$ cat src/rtl/slow_clock_monitor.sv
// Slow-clock health monitor: synchronises clk_in, measures edge-to-edge intervals in clk_50MHz cycles,
// flags tolerance and stuck input. Define MONITOR_RISING_ONLY_EN to measure full periods (rising edges only).
module slow_clock_monitor #(
  parameter int unsigned CNT_W    = 26,
  parameter int unsigned EXP_HALF = 25_000_001,
  parameter int unsigned TOL      = 1000,
  parameter int unsigned TIMEOUT  = 60_000_000
) (
  input  logic             clk_50MHz,
  input  logic             reset,
  input  logic             clk_in,
  output logic             edge_tick,
  output logic [CNT_W-1:0] period_cnt,
  output logic             meas_valid,
  output logic             in_range,
  output logic             stuck
);

  localparam int unsigned MW = CNT_W + 1;
`ifdef MONITOR_RISING_ONLY_EN
  localparam int unsigned EXP_CNT = 2 * EXP_HALF;
`else
  localparam int unsigned EXP_CNT = EXP_HALF;
`endif

  typedef enum logic [1:0] {
    ST_IDLE  = 2'd0,
    ST_ARMED = 2'd1,
    ST_STUCK = 2'd2
  } state_e;

  state_e           state_q, state_d;
  logic             s1_q, s1_d;
  logic             s2_q, s2_d;
  logic             prev_q, prev_d;
  logic [CNT_W-1:0] cnt_q, cnt_d;
  logic             edge_tick_q, edge_tick_d;
  logic [CNT_W-1:0] period_q, period_d;
  logic             meas_valid_q, meas_valid_d;
  logic             in_range_q, in_range_d;
  logic             stuck_q, stuck_d;

  logic             edge_c;
  logic             timeout_c;
  logic [MW-1:0]    meas_c;
  logic [MW-1:0]    dev_c;
  logic             ok_c;

  // Synchroniser, edge qualification and interval arithmetic
  always_comb begin
    s1_d   = clk_in;
    s2_d   = s1_q;
    prev_d = s2_q;
`ifdef MONITOR_RISING_ONLY_EN
    edge_c = s2_q & ~prev_q;
`else
    edge_c = s2_q ^ prev_q;
`endif
    meas_c    = {1'b0, cnt_q} + MW'(1);
    dev_c     = (meas_c >= MW'(EXP_CNT)) ? (meas_c - MW'(EXP_CNT)) : (MW'(EXP_CNT) - meas_c);
    ok_c      = (dev_c <= MW'(TOL));
    // Fires on the cycle the counter is about to reach TIMEOUT
    timeout_c = (cnt_q == CNT_W'(TIMEOUT - 1));

    if (edge_c) begin
      cnt_d = '0;
    end else if (cnt_q == CNT_W'(TIMEOUT)) begin
      cnt_d = cnt_q;
    end else begin
      cnt_d = cnt_q + CNT_W'(1);
    end
  end

  // Next-state and registered-output logic; an edge always takes priority over timeout
  always_comb begin
    state_d      = state_q;
    period_d     = period_q;
    meas_valid_d = 1'b0;
    in_range_d   = in_range_q;
    edge_tick_d  = edge_c;

    case (state_q)
      ST_IDLE: begin
        if (edge_c) begin
          state_d = ST_ARMED;
        end else if (timeout_c) begin
          state_d    = ST_STUCK;
          in_range_d = 1'b0;
        end
      end
      ST_ARMED: begin
        if (edge_c) begin
          period_d     = meas_c[CNT_W-1:0];
          meas_valid_d = 1'b1;
          in_range_d   = ok_c;
        end else if (timeout_c) begin
          state_d    = ST_STUCK;
          in_range_d = 1'b0;
        end
      end
      ST_STUCK: begin
        // Interval since recovery edge is partial, so no measurement here
        if (edge_c) begin
          state_d = ST_ARMED;
        end
      end
      default: begin
        state_d = ST_IDLE;
      end
    endcase

    stuck_d = (state_d == ST_STUCK);
  end

  always_ff @(posedge clk_50MHz or posedge reset) begin
    if (reset) begin
      state_q      <= ST_IDLE;
      s1_q         <= 1'b0;
      s2_q         <= 1'b0;
      prev_q       <= 1'b0;
      cnt_q        <= '0;
      edge_tick_q  <= 1'b0;
      period_q     <= '0;
      meas_valid_q <= 1'b0;
      in_range_q   <= 1'b0;
      stuck_q      <= 1'b0;
    end else begin
      state_q      <= state_d;
      s1_q         <= s1_d;
      s2_q         <= s2_d;
      prev_q       <= prev_d;
      cnt_q        <= cnt_d;
      edge_tick_q  <= edge_tick_d;
      period_q     <= period_d;
      meas_valid_q <= meas_valid_d;
      in_range_q   <= in_range_d;
      stuck_q      <= stuck_d;
    end
  end

  assign edge_tick  = edge_tick_q;
  assign period_cnt = period_q;
  assign meas_valid = meas_valid_q;
  assign in_range   = in_range_q;
  assign stuck      = stuck_q;

endmodule

$ cat config.mk
export PLATFORM = asap7
export DESIGN_NAME = slow_clock_monitor
export DESIGN_NICKNAME = d
export VERILOG_FILES = /design/src/rtl/slow_clock_monitor.sv
export SDC_FILE = /design/constraint.sdc
export NUM_CORES = 1
export LEC_CHECK = 0
export BUFFER_PORTS_ARGS = -buffer_cell BUFx3_ASAP7_75t_R
export CORE_ASPECT_RATIO = 1.4
export CORE_MARGIN = 2.5
export CORE_UTILIZATION = 55
export CORNER = TC
export CTS_CLUSTER_SIZE = 24
export DETAILED_ROUTE_END_ITERATION = 8
export PLACE_DENSITY = 0.88
export REMOVE_ABC_BUFFERS = 1
export SLEW_MARGIN = 20
export SYNTH_ARGS = -nofsm -noshare
export SYNTH_HDL_FRONTEND = slang
export SYNTH_SLANG_ARGS = --single-unit
export TNS_END_PERCENT = 50
$ cat constraint.sdc
# times in ps, capacitances in fF
create_clock -name clk_50MHz -period 550 [get_ports clk_50MHz]
set_input_delay 110 -clock clk_50MHz [delete_from_list [all_inputs] [get_ports clk_50MHz]]
set_output_delay 110 -clock clk_50MHz [all_outputs]
set_load 5 [all_outputs]
==> results of run 1 <==
[per-layer routing]
| layer | part of all wire [%] | up-vias | GRT usage, % |
|---|---|---|---|
| M4 | 9.9 | 50 | 2.43 |
| M2 | 30 | 2405 | 11.1 |
| M7 | 0 | - | 0 |
| M5 | 4.1 | 0 | 2.60 |
| M6 | 0 | 0 | 0 |
| M3 | 55 | 275 | 14.9 |
| M1 | - | 1696 | - |
[logic make-up (layout without fill, tap and decap cells)]
logic type	after synthesis	after routing
and+or+nand+nor	177	177
AOI/OAI and AO/OA	96	96
buffers and inverters	76	150
DFF	60	60
xor gates and xnor gates	33	33
other	1	60
[what timing repair did]
action                     4_1_cts  5_1_grt
resized for setup                0        2
setup endpoints to repair        0        1
setup buffers                    0        4
[flip-flops by register name, summed over array words and instances (netlist names)]
signal      flops
state_q         2
meas_valid      1
prev_q          1
period_cnt     26
edge_tick       1
cnt_q          26
in_range        1
s1_q            1
prev_d          1
[power groups by stage]
stage	Clock [mW]	Combinational (mW)	Sequential (mW)
6_report	0.101	0.0376	0.0818
5_1_grt	0.106	0.0397	0.0819
4_1_cts	0.102	0.0361	0.0819
3_5_place_dp	0	0.0361	0.0841
3_3_place_gp	0	0.0357	0.0840
2_1_floorplan	0	0.0255	0.0851
[worst max-delay path, stage by stage (launching register included)]
cell and delay [ps]:
DFFASRHQNx1 62, OR5x1 53, OR5x2 63, OR4x1 51
XNOR2x2 31, OR4x1 45, OA21x2 37, BUFx3 27
OR4x1 38, OA21x2 19, XNOR2x2 26, OR5x1 50
OAI21x1 15
[cells in the final DEF, fill, tap and decap left out, drive strengths merged, types with 5 or more instances in the layout]
| cell | n |
|---|---|
| BUF | 96 |
| DFFASRHQN | 60 |
| TIEHI | 60 |
| AND2 | 58 |
| INV | 54 |
| AO21 | 47 |
| XNOR2 | 26 |
| OR3 | 21 |
| OA21 | 19 |
| NOR2 | 17 |
| AND3 | 16 |
| NAND2 | 16 |
| OR4 | 15 |
| OR5 | 10 |
| XOR2 | 7 |
| OAI21 | 7 |
| OR2 | 6 |
| AND4 | 5 |
| AOI21 | 5 |
| NOR3 | 5 |
| OA211 | 5 |
[final cells by class]
cell class                      instances  area [µm²]
Tap cell                               88        2.57
Fill cell                             502        31.6
Clock buffer                           16        1.79
Timing Repair Buffer                   80        7.58
Tie cell                               60        2.62
Inverter                               54        2.38
Sequential cell                        60        22.7
Multi-Input combinational cell        306        32.7
[metrics by stage]
stage               setup TNS, ps  cell area, µm²
floorplan                   -85.7            60.4
global placement                0            69.5
detailed placement              0            69.5
CTS                             0            71.3
global route                    0            72.3
finish                          0            72.3
[how the worst max path moves through the flow]
stage / slack, ps / endpoint / depth (start not counted) / startpoint
after floorplan: -86 / in_range / 11 / cnt_q[3]
after global placement: 8 / in_range / 13 / cnt_q[3]
after detailed placement: 1 / in_range / 13 / cnt_q[3]
after CTS: 0.6 / in_range / 13 / cnt_q[2]
after global routing: 1 / in_range / 11 / cnt_q[4]
final: 12 / in_range / 12 / cnt_q[3]
==> results.sh, run 1 <==
export IMPL_rows=44
export IMPL_first_global_vias=4215
export IMPL_post_synth_top_count_cell="DFFASRHQNx1"
export IMPL_die_w_um=13.8
export IMPL_fin_crit_sh_pct=97.9
export IMPL_clk_pin_slew_ps=19
export IMPL_yosysWarningCount=1
export IMPL_ctsHtreeMaxLevel=3
export IMPL_worstMarginPinSlew_ps=117
export IMPL_dp_cells=642
export IMPL_fin_crit_ps=538
export IMPL_tritoncts_num_buffers=9
export IMPL_die_area_um2=239
export IMPL_route_m4_wl_um=126
export IMPL_grt_overflow=0
export IMPL_synth_fa_ha_area_share_pct=0
export IMPL_initial_core_util_pct=57.5
export IMPL_status="finished, final reports clean"
export IMPL_finalNetCount=574
export IMPL_clkLatencyLatePin_ps=61
export IMPL_worstPathArrival_ps=581
export IMPL_worstHoldStart="clk_in"
export IMPL_cap_violations=0
export IMPL_cts_tree="built"
export IMPL_grt_first_pass_wirelength_um=2010
export IMPL_reg2reg_from="cnt_q[3]"
export IMPL_rsz0062_at_grt="false"
export IMPL_power_density_nw_per_um2=3050
export IMPL_timing_final_ws_setup_ps=11.7
export IMPL_critPathRequiredTime_ps=593
export IMPL_place_ws_ps=1.29
export IMPL_ant_nets=0
export IMPL_timing_final_max_slew_violations=0
export IMPL_drt_drc_violations_left=0
export IMPL_fmax_mhz=1860
export IMPL_route_vias_total=4426
export IMPL_power_uw=220
export IMPL_io_buffers=32
export IMPL_synth_top_area_share_pct=38.0
export IMPL_worstReg2RegEnd="in_range"
export IMPL_ys_ff_latch=60
export IMPL_post_drt_wl_per_cell_um=1.92
export IMPL_min_path_type="in2reg"
export IMPL_synthesis_area_um2=59.8
export IMPL_critPathKind="reg2reg"
export IMPL_grt_max_degree=61
export IMPL_reg2reg_depth=12
export IMPL_ys_seq_area_share_pct=38.0
export IMPL_ys_flop_type="DFFASRHQNx1"
export IMPL_m3_length_um=707
export IMPL_ir_worst_vdd_v=0.00104
export IMPL_hold_buffers=0
export IMPL_coreArea_um2=104
export IMPL_ios=33
export IMPL_via_per_inst=6.67
export IMPL_drt_pre_antenna_iters=4
export IMPL_drive_gt1_share_pct=39.4
export IMPL_antenna_cells=0
export IMPL_synth_avg_cell_area_um2=0.135
export IMPL_dieHeight_um=17.3
export IMPL_synth_top_cells_by_area="DFFASRHQNx1, AND2x2, XNOR2x2, AO21x1, INVx1"
export IMPL_drt_iter0_markers=102
export IMPL_clkSinkCount=60
export IMPL_synth_cell_types=37
export IMPL_setup_violations=0
export IMPL_power_internal_uw=151
export IMPL_syn_inst=443
export IMPL_post_dp_hpwl_um=1010
export IMPL_crit_path_max_fanout=7
export IMPL_cts_buffer_depth=2
export IMPL_slew_headroom_pct=63.6
export IMPL_synth_comb_area_leader="simple AND/OR/NAND/NOR gates"
export IMPL_clkPwrFrac_pct=45.8
export IMPL_m2_length_um=389
export IMPL_leakagePower_nw=69.0
export IMPL_place_gp_congestion=0.618
export IMPL_finClkSkew_ps=3.39
export IMPL_synth_common_cells="DFFASRHQNx1, AND2x2, INVx1, AO21x1, XNOR2x2"
export IMPL_p_sw_share_pct=31.3
export IMPL_grtUsageTotal_pct=6.45
export IMPL_drt_total_wl_um=1280
export IMPL_p_seq_share_pct=37.1
export IMPL_synth_compound_area_share_pct=17.6
export IMPL_p_comb_share_pct=17.1
export IMPL_utilization_pct=69.6
export IMPL_hold_end="s1_q"
export IMPL_worst_setup_path_start_kind="flip-flop"
export IMPL_synthArstFlopShare_pct=100
export IMPL_hold_violations=0
export IMPL_synth_xor_area_share_pct=8.85
export IMPL_switchingPower_uw=68.9
export IMPL_finalNonFillerCells=664
export IMPL_whs_ps=46.6
export IMPL_r2r_slack_ps=12
export IMPL_root_buffer="BUFx4"
export IMPL_area_growth_syn_to_layout_pct=21.0
export IMPL_synth_simple_area_share_pct=28.2
export IMPL_hold_path_cell_count=1
export IMPL_end_kind="flip-flop"
export IMPL_synth_top_area_cell="DFFASRHQNx1"
No activity file was read; power rests on OpenSTA's default activity.
==> run 2: changes to the inputs <==
CORE_ASPECT_RATIO = 2   (was 1.4)
==> results.sh, run 2 (synthesis gave the netlist of run 1 again) <==
export IMPL_status="finished, violations left"
export IMPL_violations="setup timing"
export IMPL_dieHeight_um=19.7
export IMPL_cp_num_buf_inv=4
export IMPL_ant_nets=0
export IMPL_ir_worst_vdd_v=0.000911
export IMPL_clkSinkCount=60
export IMPL_via_per_inst=6.67
export IMPL_ctsHtreeMaxLevel=3
export IMPL_slowest_delay_ps=64
export IMPL_post_dp_hpwl_um=1100
export IMPL_tritoncts_num_buffers=9
export IMPL_power_uw=214
export IMPL_drt_total_wl_um=1410
export IMPL_initial_core_util_pct=57.3
export IMPL_die_area_um2=244
export IMPL_finClkSkew_ps=4.41
export IMPL_finalNetCount=582
export IMPL_drt_pre_antenna_iters=5
export IMPL_fin_crit_sh_pct=100
export IMPL_place_gp_congestion=0.605
export IMPL_end_kind="flip-flop"
export IMPL_slew_headroom_pct=63.4
export IMPL_m3_length_um=824
export IMPL_crit_path_max_fanout=7
export IMPL_timing_final_ws_setup_ps=-2.59
export IMPL_cts_tree="built"
export IMPL_post_drt_wl_per_cell_um=2.04
export IMPL_area_growth_syn_to_layout_pct=22.8
export IMPL_ios=33
export IMPL_critPathRequiredTime_ps=594
export IMPL_worstMarginPinSlew_ps=117
export IMPL_grt_overflow=0
export IMPL_clkLatencyLatePin_ps=64
export IMPL_worstPathArrival_ps=597
export IMPL_antenna_cells=0
export IMPL_m2_length_um=364
export IMPL_power_density_nw_per_um2=2910
export IMPL_drive_gt1_share_pct=40.1
export IMPL_coreArea_um2=104
export IMPL_rows=53
export IMPL_layout_common_cells="BUFx3, DFFASRHQNx1, TIEHIx1"
export IMPL_min_path_type="in2reg"
export IMPL_cts_buffer_depth=2
export IMPL_root_buffer="BUFx4"
export IMPL_grtUsageTotal_pct=6.83
export IMPL_grt_first_pass_wirelength_um=2130
export IMPL_postLayoutCellArea_um2=73.5
export IMPL_path_cells="OR5x1 -> OR5x2 -> BUFx6f -> BUFx3 -> OR2x2 -> AO32x1 -> AOI21x1 -> OA21x2 -> BUFx6f -> BUFx3 -> NOR2x1 -> AO21x1 -> XNOR2x2 -> OR5x1 -> OAI21x1"
export IMPL_critPathKind="reg2reg"
export IMPL_final_common_cell="BUFx3"
export IMPL_leakagePower_nw=70.6
export IMPL_place_area_um2=70.0
export IMPL_cap_violations=0
export IMPL_io_buffers=32
export IMPL_setup_violations=1
export IMPL_critPathTopFamily="simple AND/OR/NAND/NOR gates"
export IMPL_worst_setup_path_start_kind="flip-flop"
export IMPL_drt_iter0_markers=139
export IMPL_fin_crit_ps=553
export IMPL_whs_ps=44.5
export IMPL_drt_drc_violations_left=0
export IMPL_cp_slowest_cell="DFFASRHQNx1"
export IMPL_die_w_um=12.4
export IMPL_rsz0062_at_grt="true"
export IMPL_hold_violations=0
export IMPL_fmax_mhz=1810
export IMPL_clk_pin_slew_ps=21
export IMPL_route_m4_wl_um=104
export IMPL_grt_max_degree=61
export IMPL_first_global_vias=4345
export IMPL_timing_final_max_slew_violations=0
export IMPL_route_vias_total=4596
run 2: cell count changes in the layout (fill, tap and decap cells not counted), sizes merged:
cell  change
INV       +3
BUF       +4
run 2: stage by stage:
step / setup WS (ps) / util [%] / setup TNS [ps] / instances
2_1_floorplan: -85.7 / - / -85.7 / 480
3_3_place_gp: 1.60 / 67.1 / 0 / 660
3_5_place_dp: -9.71 / 67.1 / -9.71 / 660
4_1_cts: 2.56 / 68.8 / 0 / 677
5_1_grt: -14.1 / 70.4 / -14.1 / 689
6_report: -2.59 / 70.4 / -2.59 / 689
run 2: timing repair:
item | CTS | global route
pin swaps | 2 | 14
setup buffers | 2 | 10
setup endpoints to repair | 1 | 1
resized for setup | 0 | 1
hold buffers | 0 | 0
run 2: path summary, 6_finish.rpt:
check / start / end / slack, ps / cells past startpoint
min in group asynchronous: reset / s1_q / 53 / 2
worst max-delay path: cnt_q[4] / in_range / -3 / 15
worst max register to register: cnt_q[4] / in_range / -3 / 15
max in group asynchronous: reset / period_cnt[18] / 429 / 3
worst min register to register: s1_q / prev_d / 47 / 1
worst min-delay path: clk_in / s1_q / 45 / 1
run 2: report_power, final:
group	total [mW]	switching, mW	internal [mW]	leakage, nW
clock	0.0943	0.0473	0.0470	1.97
sequential	0.0818	0.00138	0.0804	8.82
combinational	0.0378	0.0242	0.0135	59.8
run 2: routing by layer:
metal	GRT usage [%]	share of wire, %	vias up
M6	0	0	0
M7	0	0	-
M4	2.01	7.4	96
M5	3.94	7.9	0
M2	10.1	26	2495
M3	16.7	59	294
M1	-	-	1711
run 2: worst register-to-register path, stage delays in order (launching register included):
cell and delay (ps):
DFFASRHQNx1 64, OR5x1 54, OR5x2 61, BUFx6f 23, BUFx3 25, OR2x2 26
AO32x1 40, AOI21x1 29, OA21x2 43, BUFx6f 25, BUFx3 19, NOR2x1 11
AO21x1 24, XNOR2x2 27, OR5x1 49, OAI21x1 14
run 2: cell type report:
| type | instances | area, µm² |
|---|---|---|
| clock buffer | 12 | 1.37 |
| inverter | 54 | 2.38 |
| multi-input combinational | 306 | 32.7 |
| timing repair buffer | 88 | 8.35 |
| tap | 106 | 3.09 |
| tie | 60 | 2.62 |
| clock inverter | 3 | 0.248 |
| fill | 526 | 30.9 |
| sequential | 60 | 22.7 |
